$ cat src/rtl/video_mode_detect_if.sv
// Sync inputs and classification outputs of video_mode_detect.
// The master modport is the video source side; the slave modport is the detector.
interface video_mode_detect_if #(
   parameter int CNT_W  = 22,
   parameter int LINE_W = 11
);
   logic              i_hsync;
   logic              i_vsync;
   logic              o_valid;
   logic              o_passthrough;
   logic              o_60hz;
   logic              o_change;
   logic [LINE_W-1:0] o_lines;
   logic [CNT_W-1:0]  o_period;

   modport master (
      output i_hsync, i_vsync,
      input  o_valid, o_passthrough, o_60hz, o_change, o_lines, o_period
   );

   modport slave (
      input  i_hsync, i_vsync,
      output o_valid, o_passthrough, o_60hz, o_change, o_lines, o_period
   );
endinterface

$ cat src/rtl/video_mode_detect.sv
// Input-video classifier: lines/frame and frame period -> passthrough/upscale and 50/60 Hz,
// debounced over STABLE_FRAMES frames. Optional loss-of-signal timeout under `VMD_TIMEOUT_EN.
module video_mode_detect #(
   parameter int CNT_W         = 22,
   parameter int LINE_W        = 11,
   parameter int LINE_THRESH   = 700,
   parameter int PERIOD_THRESH = 1_400_943,
   parameter int MIN_PERIOD    = 100_000,
   parameter int STABLE_FRAMES = 3,
   parameter int TIMEOUT       = 4_000_000
) (
   input logic               clk,
   input logic               reset,
   video_mode_detect_if.slave vid
);
   localparam logic [1:0] IDLE    = 2'd0;
   localparam logic [1:0] ACQUIRE = 2'd1;
   localparam logic [1:0] LOCKED  = 2'd2;

   localparam int STAB_W = $clog2(STABLE_FRAMES + 1);

   localparam logic [CNT_W-1:0]  PERIOD_MAX = '1;
   localparam logic [CNT_W-1:0]  PERIOD_ONE = 1;
   localparam logic [CNT_W-1:0]  MIN_P      = CNT_W'(MIN_PERIOD);
   localparam logic [CNT_W-1:0]  P_THR      = CNT_W'(PERIOD_THRESH);
   localparam logic [LINE_W-1:0] LINE_MAX   = '1;
   localparam logic [LINE_W-1:0] LINE_ONE   = 1;
   localparam logic [LINE_W-1:0] L_THR      = LINE_W'(LINE_THRESH);
   localparam logic [STAB_W-1:0] STAB_MAX   = STAB_W'(STABLE_FRAMES);
   localparam logic [STAB_W-1:0] STAB_ONE   = 1;

   function automatic logic [CNT_W-1:0] period_sat_inc(input logic [CNT_W-1:0] v);
      return (v == PERIOD_MAX) ? v : v + PERIOD_ONE;
   endfunction

   function automatic logic [LINE_W-1:0] line_sat_inc(input logic [LINE_W-1:0] v);
      return (v == LINE_MAX) ? v : v + LINE_ONE;
   endfunction

   function automatic logic [STAB_W-1:0] stable_sat_inc(input logic [STAB_W-1:0] v);
      return (v >= STAB_MAX) ? STAB_MAX : v + STAB_ONE;
   endfunction

   logic [2:0]        hsync_s;
   logic [2:0]        vsync_s;
   logic [CNT_W-1:0]  period_cnt;
   logic [LINE_W-1:0] line_cnt;
   logic [1:0]        state;
   logic [1:0]        pending;
   logic [STAB_W-1:0] stable;
   logic              valid_r;
   logic              pass_r;
   logic              hz60_r;
   logic              change_r;
   logic [LINE_W-1:0] lines_r;
   logic [CNT_W-1:0]  period_r;

   logic              boundary;
   logic              line_edge;
   logic              accept;
   logic [1:0]        cand;
   logic [1:0]        pending_nxt;
   logic [STAB_W-1:0] stable_nxt;
   logic              commit_first;
   logic              commit_new;
   logic              timeout;

   // Synchroniser outputs -> edge detection (s2 is the older sample)
   assign boundary  = vsync_s[2] & ~vsync_s[1];
   assign line_edge = ~hsync_s[2] & hsync_s[1];
   assign accept    = boundary && (period_cnt >= MIN_P);

   // A saturated period is treated as "too long" and therefore 50 Hz
   assign cand = {line_cnt > L_THR, (period_cnt != PERIOD_MAX) && (period_cnt < P_THR)};

   always_comb begin
      pending_nxt = pending;
      stable_nxt  = stable;
      if (cand == pending) begin
         stable_nxt = stable_sat_inc(stable);
      end else begin
         pending_nxt = cand;
         stable_nxt  = STAB_ONE;
      end
   end

   assign commit_first = (state == ACQUIRE) && (stable_nxt == STAB_MAX);
   assign commit_new   = (state == LOCKED) && (stable_nxt == STAB_MAX) &&
                         (pending_nxt != {pass_r, hz60_r});

`ifdef VMD_TIMEOUT_EN
   assign timeout = (state != IDLE) && (period_cnt == CNT_W'(TIMEOUT));
`else
   assign timeout = 1'b0;
`endif

   // Synchronisers and frame measurement counters
   always_ff @(posedge clk or posedge reset) begin
      if (reset) begin
         hsync_s    <= '0;
         vsync_s    <= '0;
         period_cnt <= '0;
         line_cnt   <= '0;
      end else begin
         hsync_s <= {hsync_s[1:0], vid.i_hsync};
         vsync_s <= {vsync_s[1:0], vid.i_vsync};
         if (accept) begin
            period_cnt <= PERIOD_ONE;
            line_cnt   <= line_edge ? LINE_ONE : '0;
         end else begin
            period_cnt <= period_sat_inc(period_cnt);
            if (line_edge)
               line_cnt <= line_sat_inc(line_cnt);
         end
      end
   end

   // Classification state machine and committed outputs
   always_ff @(posedge clk or posedge reset) begin
      if (reset) begin
         state    <= IDLE;
         pending  <= '0;
         stable   <= '0;
         valid_r  <= 1'b0;
         pass_r   <= 1'b0;
         hz60_r   <= 1'b0;
         change_r <= 1'b0;
         lines_r  <= '0;
         period_r <= '0;
      end else begin
         change_r <= 1'b0;
         if (accept) begin
            case (state)
               IDLE: state <= ACQUIRE;
               ACQUIRE, LOCKED: begin
                  pending  <= pending_nxt;
                  stable   <= stable_nxt;
                  lines_r  <= line_cnt;
                  period_r <= period_cnt;
                  if (commit_first || commit_new) begin
                     {pass_r, hz60_r} <= pending_nxt;
                     change_r         <= 1'b1;
                  end
                  if (commit_first) begin
                     valid_r <= 1'b1;
                     state   <= LOCKED;
                  end
               end
               default: state <= IDLE;
            endcase
         end else if (timeout) begin
            state   <= IDLE;
            valid_r <= 1'b0;
            stable  <= '0;
         end
      end
   end

   assign vid.o_valid       = valid_r;
   assign vid.o_passthrough = pass_r;
   assign vid.o_60hz        = hz60_r;
   assign vid.o_change      = change_r;
   assign vid.o_lines       = lines_r;
   assign vid.o_period      = period_r;
endmodule

$ cat src/flat_wrapper.sv
// flat-port wrapper written by rule: the top's interface ports become plain ports
module video_mode_detect_flat 
#(
   parameter int CNT_W         = 22,
   parameter int LINE_W        = 11,
   parameter int LINE_THRESH   = 700,
   parameter int PERIOD_THRESH = 1_400_943,
   parameter int MIN_PERIOD    = 100_000,
   parameter int STABLE_FRAMES = 3,
   parameter int TIMEOUT       = 4_000_000
)
  (clk, reset, vid_i_hsync, vid_i_vsync, vid_o_valid, vid_o_passthrough, vid_o_60hz, vid_o_change, vid_o_lines, vid_o_period);
  video_mode_detect_if #(.CNT_W(CNT_W), .LINE_W(LINE_W)) vid_i ();
  input logic clk;
  input logic reset;
  input wire logic [$bits(vid_i.i_hsync)-1:0] vid_i_hsync;
  input wire logic [$bits(vid_i.i_vsync)-1:0] vid_i_vsync;
  output wire logic [$bits(vid_i.o_valid)-1:0] vid_o_valid;
  output wire logic [$bits(vid_i.o_passthrough)-1:0] vid_o_passthrough;
  output wire logic [$bits(vid_i.o_60hz)-1:0] vid_o_60hz;
  output wire logic [$bits(vid_i.o_change)-1:0] vid_o_change;
  output wire logic [$bits(vid_i.o_lines)-1:0] vid_o_lines;
  output wire logic [$bits(vid_i.o_period)-1:0] vid_o_period;
  assign vid_i.i_hsync = vid_i_hsync;
  assign vid_i.i_vsync = vid_i_vsync;
  assign vid_o_valid = vid_i.o_valid;
  assign vid_o_passthrough = vid_i.o_passthrough;
  assign vid_o_60hz = vid_i.o_60hz;
  assign vid_o_change = vid_i.o_change;
  assign vid_o_lines = vid_i.o_lines;
  assign vid_o_period = vid_i.o_period;
  video_mode_detect #(.CNT_W(CNT_W), .LINE_W(LINE_W), .LINE_THRESH(LINE_THRESH), .PERIOD_THRESH(PERIOD_THRESH), .MIN_PERIOD(MIN_PERIOD), .STABLE_FRAMES(STABLE_FRAMES), .TIMEOUT(TIMEOUT)) u_core (.clk(clk), .reset(reset), .vid(vid_i));
endmodule
$ cat config.mk
export PLATFORM = ihp-sg13g2
export DESIGN_NAME = video_mode_detect_flat
export DESIGN_NICKNAME = d
export VERILOG_FILES = /design/src/rtl/video_mode_detect_if.sv /design/src/rtl/video_mode_detect.sv /design/src/flat_wrapper.sv
export SDC_FILE = /design/constraint.sdc
export NUM_CORES = 1
export LEC_CHECK = 0
export BUFFER_PORTS_ARGS = -buffer_cell sg13g2_buf_4
export CELL_PAD_IN_SITES_DETAIL_PLACEMENT = 2
export CELL_PAD_IN_SITES_GLOBAL_PLACEMENT = 2
export CORE_MARGIN = 35
export CORE_UTILIZATION = 37
export DETAILED_ROUTE_END_ITERATION = 16
export PLACE_DENSITY_LB_ADDON = 0.08
export SETUP_SLACK_MARGIN = 0.15
export SLEW_MARGIN = 20
export SYNTH_ARGS = -nofsm -noshare
export SYNTH_HDL_FRONTEND = slang
export SYNTH_SLANG_ARGS = --single-unit
export TNS_END_PERCENT = 100
$ cat constraint.sdc
create_clock -name clk -period 1.71 [get_ports clk]
set_input_delay 0.0855 -clock clk [delete_from_list [all_inputs] [get_ports clk]]
set_output_delay 0.0855 -clock clk [all_outputs]
set_load 0.05 [all_outputs]
* After elaboration in Yosys (flattened, before gate mapping)
Index checks and enable logic that the tools add are counted. W data, S select, Z words.
Cells by class: bitwise gates (word level) 4, muxes and demuxes 20, equal/unequal tests 11, $lt $le $gt $ge 4, reduce and logical (&&, ||, !) cells 14, add/subtract/negate cells 3
Operator list (number):
- $mux W22 | 2
- $mux W11 | 3
- $add A22 B1 Y22 const B | 1
- $eq A22 B22 Y1 const B | 1
- $ge A22 B17 Y1 const B | 1
- $lt A22 B21 Y1 const B | 1
- $ne A22 B22 Y1 const B | 1
- $mux W2 | 7
- $add A11 B1 Y11 const B | 1
- $eq A11 B11 Y1 const B | 1
- $gt A11 B10 Y1 const B | 1
- $mux W1 | 7
- $ne A2 B1 Y1 const B | 3
- $reduce_and A2 Y1 | 3
- $reduce_and A3 Y1 | 2
- $logic_and A1 B1 Y1 | 5
- $eq A2 B2 Y1 const B | 2
- $pmux W2 S2 | 1
- $add A2 B1 Y2 const B | 1
- $and A1 B1 Y1 | 2
- $eq A2 B1 Y1 const B | 1
- $eq A2 B2 Y1 | 1
- $ge A2 B2 Y1 const B | 1
- $logic_not A2 Y1 | 1
- other kinds (5) | 6
Word-level totals: flip-flop bits (word level) 82, input port bits 4, output and inout bits 37, word-level logic and storage cells 69

* Longest topological paths before layout
Gate-level depths: netlist of run 1.
depth after elaboration 11, depth in mapped cells 8, gate-level depth less buffers 6

* Worst setup path after synthesis of run 1
No wires, ideal clock.
path type register -> register, start point register u_core.line_cnt[3], end point register u_core.hz60_r (netlist: u_core.vid.o_60hz), data required time 1586 ps, path slack 455 ps, path buffers 0, data arrival time 1131 ps, cell stages (with the launch flop) 7, cell sequence dfrbpq_1 nand4_1 o21ai_1 and3_1 o21ai_1 nor4_2 mux2_1
On the way: cells in the longest elaborated chain, start to end 8
RTL lines:
- from (decl) | line video_mode_detect.sv:47 | logic [LINE_W-1:0] line_cnt;
- from (signal assigned) | line video_mode_detect.sv:109 | line_cnt <= line_edge ? LINE_ONE : '0;
- from (signal assigned) | line video_mode_detect.sv:113 | line_cnt <= line_sat_inc(line_cnt);
- $gt A11 B10 Y1 * | line video_mode_detect.sv:74 | assign cand = {line_cnt > L_THR, (period_cnt != PERIOD_MAX) && (period_cnt < P_THR)};
- $eq A2 B2 Y1 | line video_mode_detect.sv:79 | if (cand == pending) begin
- $mux W2 | line video_mode_detect.sv:79
- $eq A2 B2 Y1 | line video_mode_detect.sv:87, video_mode_detect.sv:88
- $logic_and A1 B1 Y1 (2 in a row) | line video_mode_detect.sv:88 | assign commit_new = (state == LOCKED) && (stable_nxt == STAB_MAX) &&
- $logic_or A1 B1 Y1 | line video_mode_detect.sv:140 | if (commit_first || commit_new) begin
- $reduce_and A3 Y1 (no source line)
- to (signal assigned) | line video_mode_detect.sv:141 | {pass_r, hz60_r} <= pending_nxt;
- to (decl) | line video_mode_detect.sv:53 | logic hz60_r;
Every way passes the cells marked *; elsewhere a longest branch is shown, timed or not. A chain may end at the register's enable or synchronous reset.

* Worst setup path after layout of run 1
start point register u_core.period_cnt[9], end point register u_core.change_r (netlist: u_core.vid.o_change)
On the way: cells in the longest elaborated chain, start to end 11
RTL lines:
- from (decl) | line video_mode_detect.sv:46 | logic [CNT_W-1:0] period_cnt;
- from (signal assigned) | line video_mode_detect.sv:111 | period_cnt <= period_sat_inc(period_cnt);
- $lt A22 B21 Y1 / $ne A22 B22 Y1 (equally long branches) | line video_mode_detect.sv:74
- $logic_and A1 B1 Y1 | line video_mode_detect.sv:74
- $eq A2 B2 Y1 | line video_mode_detect.sv:79
- $mux W2 | line video_mode_detect.sv:79
- $eq A2 B2 Y1 | line video_mode_detect.sv:87, video_mode_detect.sv:88
- $logic_and A1 B1 Y1 (2 in a row) | line video_mode_detect.sv:88
- $logic_or A1 B1 Y1 | line video_mode_detect.sv:140
- $mux W1 | line video_mode_detect.sv:140
- $mux W1 | line video_mode_detect.sv:133 | case (state)
- $mux W1 * | line video_mode_detect.sv:132 | if (accept) begin
- to (signal assigned) | line video_mode_detect.sv:127 | change_r <= 1'b0;
- to (signal assigned) | line video_mode_detect.sv:131 | change_r <= 1'b0;
- to (signal assigned) | line video_mode_detect.sv:142 | change_r <= 1'b1;
- to (decl) | line video_mode_detect.sv:54 | logic change_r;
Marks and branches as above.

==> run_results.csv, run 1 <==
group,metric,value,unit
routing,drt-metal2-wl,6930,um
setup_path,critPathBufInv,0,
clock_network,clock_latency,0.34,ns
setup_path,end_kind,"flop",
place,portBuffers,40,
sta,drv_fanout,1,
setup_path,rrSetupSlack,0.25,ns
synth,synth.avg_cell_area,20.2,um^2
place,dp_hpwl,10200,um
routing,drtAntennaViolNets,0,
synth,synth_xor_area_share,5.57,%
synth,yosys_warnings,1,
clock_network,cts.sinks,82,
grt,grt_max_degree,17,
hold_path,hold_end,"u_core.vsync_s[1]$_DFF_PP0_",
sta,rsz0062_at_grt,"false",
setup_path,cp_slowest_cell,"dfrbpq_1",
sta,max_freq,0.686,GHz
power,leakagePower,647,nW
die,placeableCoreArea,17800,um^2
hold_path,hold_path_depth,0,
setup_path,crit_path_start_kind,"flop",
finish,fin_util,45.3,%
finish,layout_commonest_cell,"dfrbpq_1",
die,tap_cells,0,
sta,finClkSkew,0.00748,ns
synth,synthMuxAreaShare,9.40,%
setup_path,path_cells,"nor4_1 > nand3b_1 > a21o_1 > nor2_1 > nand2_1 > a221oi_1",
sta,layout_min_cycle_time,1.46,ns
synth,synth_cell_types,31,
clock_network,clk_pin_slew,0.04,ns
routing,wl_per_cell,30.3,um
status,status,"finished, violations left",
grt,grt_pass1_wl,20600,um
die,die_h,205,um
setup_path,worstReg2RegStart,"u_core.period_cnt[9]$_DFFE_PP0P_",
synth,ys_seq_area_share,59.3,%
clock_network,htree_levels,4,
grt,grt_pass1_vias,3037,
setup_path,arrival,1.63,ns
clock_network,cts_tree,"built",
place,dp_cells,397,
synth,synth_compound_gate_area_share,5.60,%
job,cap_viol_max_count,0,
place,gp_congestion,0.486,
setup_path,critPathRequiredTime,1.88,ns
routing,route.metal3.wl,6210,um
sta,setup_violations,0,
synth,synthCells,336,
power,vdd_drop_max,7.91,mV
power,p_per_area,501,nW/um^2
finish,mostFrequentLayoutCells,"dfrbpq_1 (82), buf_4 (43), nor2_1 (37), mux2_1 (34), buf_1 (30)",
finish,area_delta_synth_final,19.3,%
routing,via_count,2674,
sta,min_period_over_period,85.3,%
routing,drc,0,
hold_path,hold_start,"u_core.vsync_s[0]$_DFF_PP0_",
setup_path,slowest_delay,0.26,ns
die,start_util,38.0,%
setup_path,r2r-end,"u_core.vid.o_change$_DFF_PP0_",
synth,synth_comb_area_leader,"simple AND/OR/NAND/NOR gates",
routing,wl_metal4,23,um
synth,ys_seq_elements,82,
die,placement_rows,35,
clock_network,cts_buffers,17,
grt,overflow,0,
setup_path,path_class,"reg2reg",
finish,fin_nets,427,
sta,setup_tns,0,ns
power,finalPower,4.05,mW
clock_network,ctsLongestPathBuffers,2,
sta,slew-limit-headroom,87.2,%
status,violations,"max-fanout violations",
synth,synth-simple-area-share,17.5,%
setup_path,r2r_cells,6,
routing,via_per_inst,6.15,
finish,n_antenna_cell,0,
routing,wirelength,13200,um
sta,worst_pin_slew,0.320,ns
die,die_w,205,um
sta,drv_slew,0,
setup_path,critPathLaunch,"u_core.period_cnt[9]$_DFFE_PP0P_",
finish,drive_gt1_share,16.1,%
grt,antenna_found_initial,0,
setup_path,critPathTopFamily,"simple AND/OR/NAND/NOR gates",
finish,stdcell_count,435,
die,die_area,42100,um^2
clock_network,cts_root_buffer,"buf_4",
grt,grt_usage,4.26,%
hold_path,hold_path_class,"reg2reg",
die,pin_count,41,
setup_path,path_max_fanout,7,
routing,dr.first_iter.drc_count,83,
routing,first_pass_iters,4,
synth,syn-num-nets,340,
sta,hold_viol_final,0,
synth,syn_area,6770,um^2
[power breakdown]
group | total [mW] | internal [mW] | switching (mW)
clock | 1.25 | 0.730 | 0.520
combinational | 0.0933 | 0.0408 | 0.0525
sequential | 2.70 | 2.66 | 0.0470
[registers in the layout, summed over array words and instances, names as in the netlist]
name and count:
u_core.vid.o_period 22, u_core.pending 2, u_core.line_cnt 11, u_core.vid.o_passthrough 1, u_core.period_cnt 22, u_core.state 2, u_core.vid.o_change 1, u_core.stable 2
u_core.vid.o_lines 11, u_core.vid.o_valid 1, u_core.hsync_s 3, u_core.vsync_s 3, u_core.vid.o_60hz 1
[repair_timing]
| action | 4_1_cts | 5_1_grt |
|---|---|---|
| setup buffers | 0 | 4 |
| resized for setup | 0 | 1 |
| hold buffers | 3 | 0 |
| setup endpoints to repair | 0 | 37 |
| endpoints found under the hold margin | 4 | 0 |
[kinds of logic after synthesis]
kind of cell,Yosys count
xor+xnor,26
flops,82
compound gates,38
mux,35
simple gates,131
buf+inv,24
[worst max-delay path by stage]
stage,end,slack (ns),cells past startpoint
6_report,u_core.vid.o_change$_DFF_PP0_,0.25,6
5_1_grt,u_core.period_cnt[16]$_DFFE_PP0P_,0.14,7
4_1_cts,u_core.period_cnt[14]$_DFFE_PP0P_,0.19,7
3_5_place_dp,u_core.vid.o_passthrough$_DFFE_PP0P_,0.23,6
3_3_place_gp,u_core.period_cnt[14]$_DFFE_PP0P_,0.24,6
2_1_floorplan,u_core.vid.o_60hz$_DFFE_PP0P_,0.46,6
[worst register-to-register path, stage delays in order (launching register included)]
cell and delay, ns:
dfrbpq_1 0.26, nor4_1 0.22, nand3b_1 0.17, a21o_1 0.18, nor2_1 0.16, nand2_1 0.09
a221oi_1 0.20
[metal layers]
layer | global-route usage, % | part of all wire, % | vias to the layer above
Metal1 | - | - | 1430
Metal2 | 9.83 | 53 | 1235
Metal3 | 7.42 | 47 | 9
Metal4 | 0 | 0.17 | 0
Metal5 | 0 | 0 | -
[Yosys cell counts]
| master | n | share of area [%] |
|---|---|---|
| dfrbpq_1 | 82 | 59 |
| nor2_1 | 37 | 4.0 |
| mux2_1 | 34 | 9.1 |
| nand2_1 | 22 | 2.4 |
| nand3_1 | 20 | 2.7 |
| xor2_1 | 20 | 4.3 |
| a21oi_1 | 18 | 2.4 |
| inv_1 | 13 | 1.0 |
| o21ai_1 | 11 | 1.5 |
| nor3_1 | 10 | 1.3 |
| nand4_1 | 8 | 1.3 |
| buf_1 | 6 | 0.64 |
| nor4_1 | 6 | 0.96 |
| xnor2_1 | 6 | 1.3 |
| a21o_1 | 4 | 0.75 |
| and2_1 | 4 | 0.54 |
| and3_1 | 4 | 0.75 |
| and4_1 | 4 | 0.86 |
| buf_2 | 4 | 0.54 |
| nand2b_1 | 4 | 0.54 |
| or2_1 | 3 | 0.40 |
| a221oi_1 | 2 | 0.43 |
| a22oi_1 | 2 | 0.32 |
| nand3b_1 | 2 | 0.38 |
| nor2b_1 | 2 | 0.27 |
| nor4_2 | 2 | 0.64 |
| or4_1 | 2 | 0.43 |
| a21oi_2 | 1 | 0.21 |
| buf_8 | 1 | 0.35 |
| mux2_2 | 1 | 0.29 |
| or2_2 | 1 | 0.16 |
[final cells by class]
class / count / area (um^2)
repair buffers: 79 / 927
multi-input cells: 230 / 2590
clock inverters: 14 / 76.2
flip-flops and latches: 82 / 4020
fillers: 1125 / 9770
inverters: 13 / 72.6
clock buffers: 17 / 392
[stage by stage]
step           worst slack (ns)  hold slack (ns)  instance area [um^2]
2_1_floorplan             0.455            0.118                  6770
3_3_place_gp              0.237            0.178                  7510
3_5_place_dp              0.230            0.179                  7510
4_1_cts                   0.190            0.191                  8030
5_1_grt                   0.140            0.174                  8080
6_report                  0.252            0.202                  8080
(Power assumes the default switching activity.)
==> inputs of run 2 (changes only) <==
Settings changed: REMOVE_ABC_BUFFERS set to 1.
==> run 2 against run 1 <==
Against the previous run: the flow still finishes with violations (max-fanout violations); clock-buffer cell count unchanged; power increased by 0.68%; non-clock buffer count fell by 3; global-route usage barely moved; sequential power about the same; register-to-register slack better by 0.02 ns; clock skew rose by 0.0026 ns; cell count fell by 0.69%; sequential cell count is the same; worst hold slack got worse by 0.075 ns; clock power about the same.
==> run_results.csv, run 2 (synthesis gave the netlist of run 1 again) <==
group,metric,value,unit
status,status,"finished, violations left",
status,violations,"max-fanout violations",
grt,grt_pass1_wl,20900,um
setup_path,path_class,"reg2reg",
die,pin_count,41,
die,die_area,42100,um^2
setup_path,r2r_cells,6,
clock_network,ctsLongestPathBuffers,2,
power,p_int,3.43,mW
power,power.share.clock,31.3,%
setup_path,path_cells,"nand3b_1 > nor4_1 > a21o_1 > nor3_1 > nor4_2 > mux2_1",
routing,dr.first_iter.drc_count,65,
hold_path,hold_path_class,"in2async",
power,p_per_area,504,nW/um^2
die,start_util,38.0,%
finish,fin_nets,424,
setup_path,end_kind,"flop",
sta,min_period_over_period,84.4,%
routing,drc,0,
sta,hold_viol_final,0,
sta,worst_pin_slew,0.337,ns
power,combPwrFrac,2.4,%
clock_network,cts_buffers,17,
finish,n_antenna_cell,0,
clock_network,clk_pin_slew,0.04,ns
setup_path,crit_path_start_kind,"flop",
grt,antenna_found_initial,0,
die,die_w,205,um
finish,layout_commonest_cell,"dfrbpq_1",
clock_network,cts_tree,"built",
die,die_h,205,um
routing,via_per_inst,6.07,
place,dp_hpwl,9880,um
clock_network,clock_latency,0.34,ns
setup_path,path_max_fanout,8,
grt,grt_max_degree,17,
setup_path,arrival,1.67,ns
power,p_sw,0.648,mW
die,placement_rows,35,
die,tap_cells,0,
routing,drtAntennaViolNets,0,
routing,wirelength,13000,um
setup_path,cp_slowest_cell,"dfrbpq_1",
place,dp_cells,397,
finish,drive_gt1_share,17.1,%
sta,setup_tns,0,ns
finish,n_fill_cell,1127,
sta,finClkSkew,0.0100,ns
sta,max_freq,0.693,GHz
clock_network,htree_levels,4,
sta,drv_slew,0,
routing,wl_per_cell,30.1,um
setup_path,slowest_delay,0.25,ns
finish,stdcell_count,432,
power,swShare,15.9,%
grt,grt_usage,4.29,%
clock_network,cts.sinks,82,
place,portBuffers,40,
finish,fin_util,45.3,%
sta,drv_fanout,1,
sta,slew-limit-headroom,86.6,%
power,seqPwrFrac,66.3,%
power,vdd_drop_max,10.7,mV
setup_path,critPathRequiredTime,1.94,ns
finish,mostFrequentLayoutCells,"dfrbpq_1 (82), buf_4 (42), nor2_1 (36), mux2_1 (34), inv_1 (27)",
finish,area_delta_synth_final,19.3,%
routing,via_count,2623,
sta,setup_violations,0,
place,gp_congestion,0.482,
power,leakagePower,647,nW
job,cap_viol_max_count,0,
clock_network,cts_root_buffer,"buf_4",
sta,layout_min_cycle_time,1.44,ns
grt,grt_pass1_vias,2988,
routing,first_pass_iters,4,
grt,overflow,0,
die,placeableCoreArea,17800,um^2
sta,rsz0062_at_grt,"true",
[run 2: worst max-delay path, delay by kind of cell (launching register included)]
family | cells | cell delay, ns
and+or+nand+nor | 4 | 0.68
DFF | 1 | 0.25
AOI/OAI and AO/OA | 1 | 0.21
muxes | 1 | 0.20
[run 2: final cells by class]
class | count | area [um^2] | share of cell area [%]
Multi-Input combinational cell | 230 | 2600 | 32.1
Timing Repair Buffer | 76 | 927 | 11.5
Clock buffer | 17 | 392 | 4.85
Sequential cell | 82 | 4020 | 49.7
Inverter | 13 | 70.8 | 0.876
Clock inverter | 14 | 76.2 | 0.943
[run 2: worst paths after layout]
check                                             startpoint                                   end  slack, ns
setup / recovery           u_core.period_cnt[18]$_DFFE_PP0P_  u_core.vid.o_passthrough$_DFFE_PP0P_       0.27
hold / removal                                         reset        u_core.line_cnt[8]$_DFFE_PP0P_       0.13
setup reg to reg           u_core.period_cnt[18]$_DFFE_PP0P_  u_core.vid.o_passthrough$_DFFE_PP0P_       0.27
hold reg to reg                  u_core.vsync_s[0]$_DFF_PP0_           u_core.vsync_s[1]$_DFF_PP0_       0.20
max in group asynchronous                              reset      u_core.period_cnt[9]$_DFFE_PP0P_       1.04
min in group clk                 u_core.vsync_s[0]$_DFF_PP0_           u_core.vsync_s[1]$_DFF_PP0_       0.20
[run 2: per-layer routing]
| metal | vias up | wire length, um | share of wire (%) | global-route usage (%) |
|---|---|---|---|---|
| Metal2 | 1198 | 7270 | 56 | 10.6 |
| Metal5 | - | 0 | 0 | 0 |
| Metal3 | 4 | 5730 | 44 | 6.92 |
| Metal4 | 0 | 17 | 0.13 | 0 |
| Metal1 | 1421 | - | - | - |
[run 2: what timing repair did]
| action | in CTS | in global routing |
|---|---|---|
| setup buffers | 0 | 2 |
| endpoints found under the setup margin | 0 | 23 |
| hold endpoints to repair | 2 | 0 |
| resized for setup | 0 | 3 |
| hold buffers | 2 | 0 |
[run 2: power by group through the flow]
stage | Combinational (mW) | Clock (mW) | Sequential (mW)
finish | 0.0964 | 1.28 | 2.70
global route | 0.111 | 1.39 | 2.71
CTS | 0.101 | 1.32 | 2.70
detailed placement | 0.0956 | 0 | 2.73
global placement | 0.0917 | 0 | 2.72
floorplan | 0.0642 | 0 | 2.72
[run 2: stage by stage]
stage	power, mW	instance area (um^2)	hold slack [ns]	setup WS (ns)
after floorplan	2.79	6670	0.118	-0.190
after global placement	2.81	7550	0.178	0.248
after detailed placement	2.82	7550	0.178	0.192
after CTS	4.12	8050	0.132	0.180
after global routing	4.21	8080	0.133	0.138
final	4.08	8080	0.127	0.267
==> inputs of run 3 (changes only) <==
Settings changed: ABC_AREA set to 1, CORE_UTILIZATION 37 to 39.
Clock period 1.71 ns to 1.45 ns, I/O delays scaled along.
==> run 3 against run 2 <==
Against the previous run: the flow finishes with violations (max-fanout violations, negative setup slack); sequential share of layout area shrank 7.9 points; core utilization grew 14 points; global-route usage grew 2.2 points; maximum frequency shrank 25%; via count grew 46%; cell count grew 41%; clock skew is essentially flat; first-iteration DRC count grew to 3.0 times the previous value; sequential cell count is the same; highest routed layer is now Metal5.
==> run_results.csv, run 3 <==
group,metric,value,unit
status,status,"finished, violations left",
status,violations,"max-fanout violations, negative setup slack",
die,die_h,200,um
clock_network,htree_levels,4,
synth,ys.flop_type,"dfrbpq_1",
power,p_sw,0.938,mW
grt,antenna_found_initial,0,
clock_network,cts_tree,"built",
finish,n_antenna_cell,0,
finish,drive_gt1_share,36.2,%
sta,slew-limit-headroom,89.1,%
clock_network,cts_buffers,17,
clock_network,clk_pin_slew,0.04,ns
die,pin_count,41,
place,placed_area,7810,um^2
finish,stdcell_count,607,
clock_network,ctsLongestPathBuffers,2,
die,die_w,200,um
clock_network,cts.sinks,82,
synth,synth_area_leaders,"dfrbpq_1 (61%), nand2_1 (9.0%), o21ai_1 (5.3%)",
sta,setup_tns,-9.93,ns
hold_path,hold_path_class,"reg2reg",
synth,synth_cell_types,26,
setup_path,arrival,2.13,ns
power,combPwrFrac,5.8,%
place,dpl_worst_slack,-0.244,ns
setup_path,crit_path_start_kind,"flop",
grt,grt_max_degree,17,
die,placeableCoreArea,16200,um^2
sta,min_period_over_period,133,%
grt,grt_pass1_wl,29300,um
job,cap_viol_max_count,0,
power,seqPwrFrac,63.3,%
clock_network,clock_latency,0.34,ns
power,swShare,18.5,%
finish,fin_util,59.6,%
sta,setup_violations,40,
power,vdd_drop_max,6.58,mV
finish,design_area,9670,um^2
synth,syn_area,6640,um^2
synth,yosysTopAreaCellShare,60.5,%
setup_path,end_kind,"flop",
routing,via_count,3841,
finish,area_delta_synth_final,45.7,%
place,dp_hpwl,11400,um
die,die_area,40200,um^2
sta,max_freq,0.519,GHz
power,power.share.clock,30.8,%
synth,synth.avg_cell_area,17.0,um^2
grt,grt_pass1_vias,3966,
place,portBuffers,40,
grt,grt_usage,6.50,%
finish,fin_nets,599,
sta,worst_pin_slew,0.273,ns
grt,overflow,0,
setup_path,cp_slowest_cell,"dfrbpq_2",
finish,mostFrequentLayoutCells,"buf_1 (104), dfrbpq_1 (69), nand2_2 (52), inv_1 (51), buf_4 (43)",
die,placement_rows,33,
power,leakagePower,471,nW
routing,drtAntennaViolNets,0,
setup_path,slowest_delay,0.20,ns
setup_path,path_class,"reg2reg",
synth,ys_seq_area_share,60.5,%
clock_network,cts_root_buffer,"buf_4",
setup_path,cp_common_cell,"nand2_2",
routing,dr.first_iter.drc_count,196,
routing,drc,0,
synth,synthTopCellsByCount,"dfrbpq_1 (82), nand2_1 (82), inv_1 (46)",
sta,drv_slew,0,
routing,wirelength,22500,um
sta,drv_fanout,1,
sta,hold_viol_final,0,
power,p_per_area,524,nW/um^2
setup_path,path_max_fanout,5,
setup_path,critPathRequiredTime,1.65,ns
power,finalPower,5.06,mW
place,dp_cells,504,
setup_path,path_cells,"nand2_2 > nor2b_2 > nand3_1 > nor2_2 > buf_1 > nand4_1 > nor2_2 > nand2_2 > inv_2 > nand2_2 > nor3_2 > nand3b_1 > buf_2 > a21oi_1",
sta,finClkSkew,0.00989,ns
power,p_int,4.13,mW
sta,worst_slack,-0.478,ns
routing,via_per_inst,6.33,
finish,layout_commonest_cell,"buf_1",
place,gp_congestion,0.479,
die,start_util,40.9,%
finish,n_fill_cell,964,
sta,finalHoldWorstSlack,0.200,ns
synth,synth_largest_area_cell,"dfrbpq_1",
synth,yosys_warnings,1,
sta,rsz0062_at_grt,"true",
sta,layout_min_cycle_time,1.93,ns
routing,wl_per_cell,37.0,um
synth,ys_seq_elements,82,
routing,first_pass_iters,4,
die,tap_cells,0,
synth,synthCells,391,
run 3: cell types whose count changed after synthesis, sizes merged, moves of 4 or more:
| cell | delta |
|---|---|
| nand2 | +63 |
| and2 | -4 |
| nor2b | +4 |
| nor3 | +8 |
| inv | +34 |
| and4 | -4 |
| nor2 | -8 |
| or2 | -4 |
| o21ai | +28 |
| nand4 | -5 |
| xor2 | -18 |
| and3 | -4 |
| mux2 | -28 |
| nor4 | -7 |
run 3: cell families (layout without fill, tap and decap cells):
kind of cell	count (synthesis)	in the layout	synth area share, %
and+or+nand+nor	170	170	20.8
DFF	82	82	60.5
AOI/OAI and AO/OA	63	63	8.80
buffers and inverters	58	274	5.52
xor gates and xnor gates	11	11	2.41
muxes	7	7	1.94
run 3: final timing paths:
path,start,endpoint,slack (ns),cells after the start
max,u_core.period_cnt[1]$_DFFE_PP0P_,u_core.period_cnt[8]$_DFFE_PP0P_,-0.48,14
min,u_core.hsync_s[0]$_DFF_PP0_,u_core.hsync_s[1]$_DFF_PP0_,0.20,0
max reg2reg,u_core.period_cnt[1]$_DFFE_PP0P_,u_core.period_cnt[8]$_DFFE_PP0P_,-0.48,14
min reg2reg,u_core.hsync_s[0]$_DFF_PP0_,u_core.hsync_s[1]$_DFF_PP0_,0.20,0
max in group asynchronous,reset,u_core.period_cnt[7]$_DFFE_PP0P_,0.45,5
min in group asynchronous,reset,u_core.vid.o_valid$_DFFE_PP0P_,0.39,3
run 3: cell type report:
type | count | area, um^2 | area share [%]
Clock buffer | 17 | 392 | 4.05
Timing Repair Buffer | 196 | 2280 | 23.5
Multi-Input combinational cell | 251 | 2610 | 27.0
Clock inverter | 14 | 76.2 | 0.788
Inverter | 47 | 278 | 2.87
Sequential cell | 82 | 4040 | 41.8
run 3: power groups by stage:
stage | combinational [mW] | sequential [mW] | clock, mW
after detailed placement | 0.172 | 3.21 | 0
after global routing | 0.318 | 3.21 | 1.67
after global placement | 0.163 | 3.20 | 0
final | 0.295 | 3.21 | 1.56
after floorplan | 0.0926 | 3.21 | 0
after CTS | 0.185 | 3.18 | 1.53
run 3: per-layer routing:
layer	GRT usage (%)	up-vias	wire, um
Metal1	-	1757	-
Metal4	0.286	2	848
Metal3	9.11	113	8520
Metal2	17.6	1969	13100
Metal5	0	-	1
run 3: critical path: cells and delay by family, from the launching register on:
| family | cells | cell delay (ns) |
|---|---|---|
| AND/OR/NAND/NOR | 10 | 1.13 |
| buffers and inverters | 3 | 0.32 |
| AO/OA/AOI/OAI | 1 | 0.12 |
| flip-flops | 1 | 0.20 |
run 3: timing repair:
item,CTS,global route
hold endpoints to repair,3,0
pin swaps,13,32
setup buffers,45,24
gates resized for setup,56,114
hold buffers,3,0
endpoints found under the setup margin,72,76
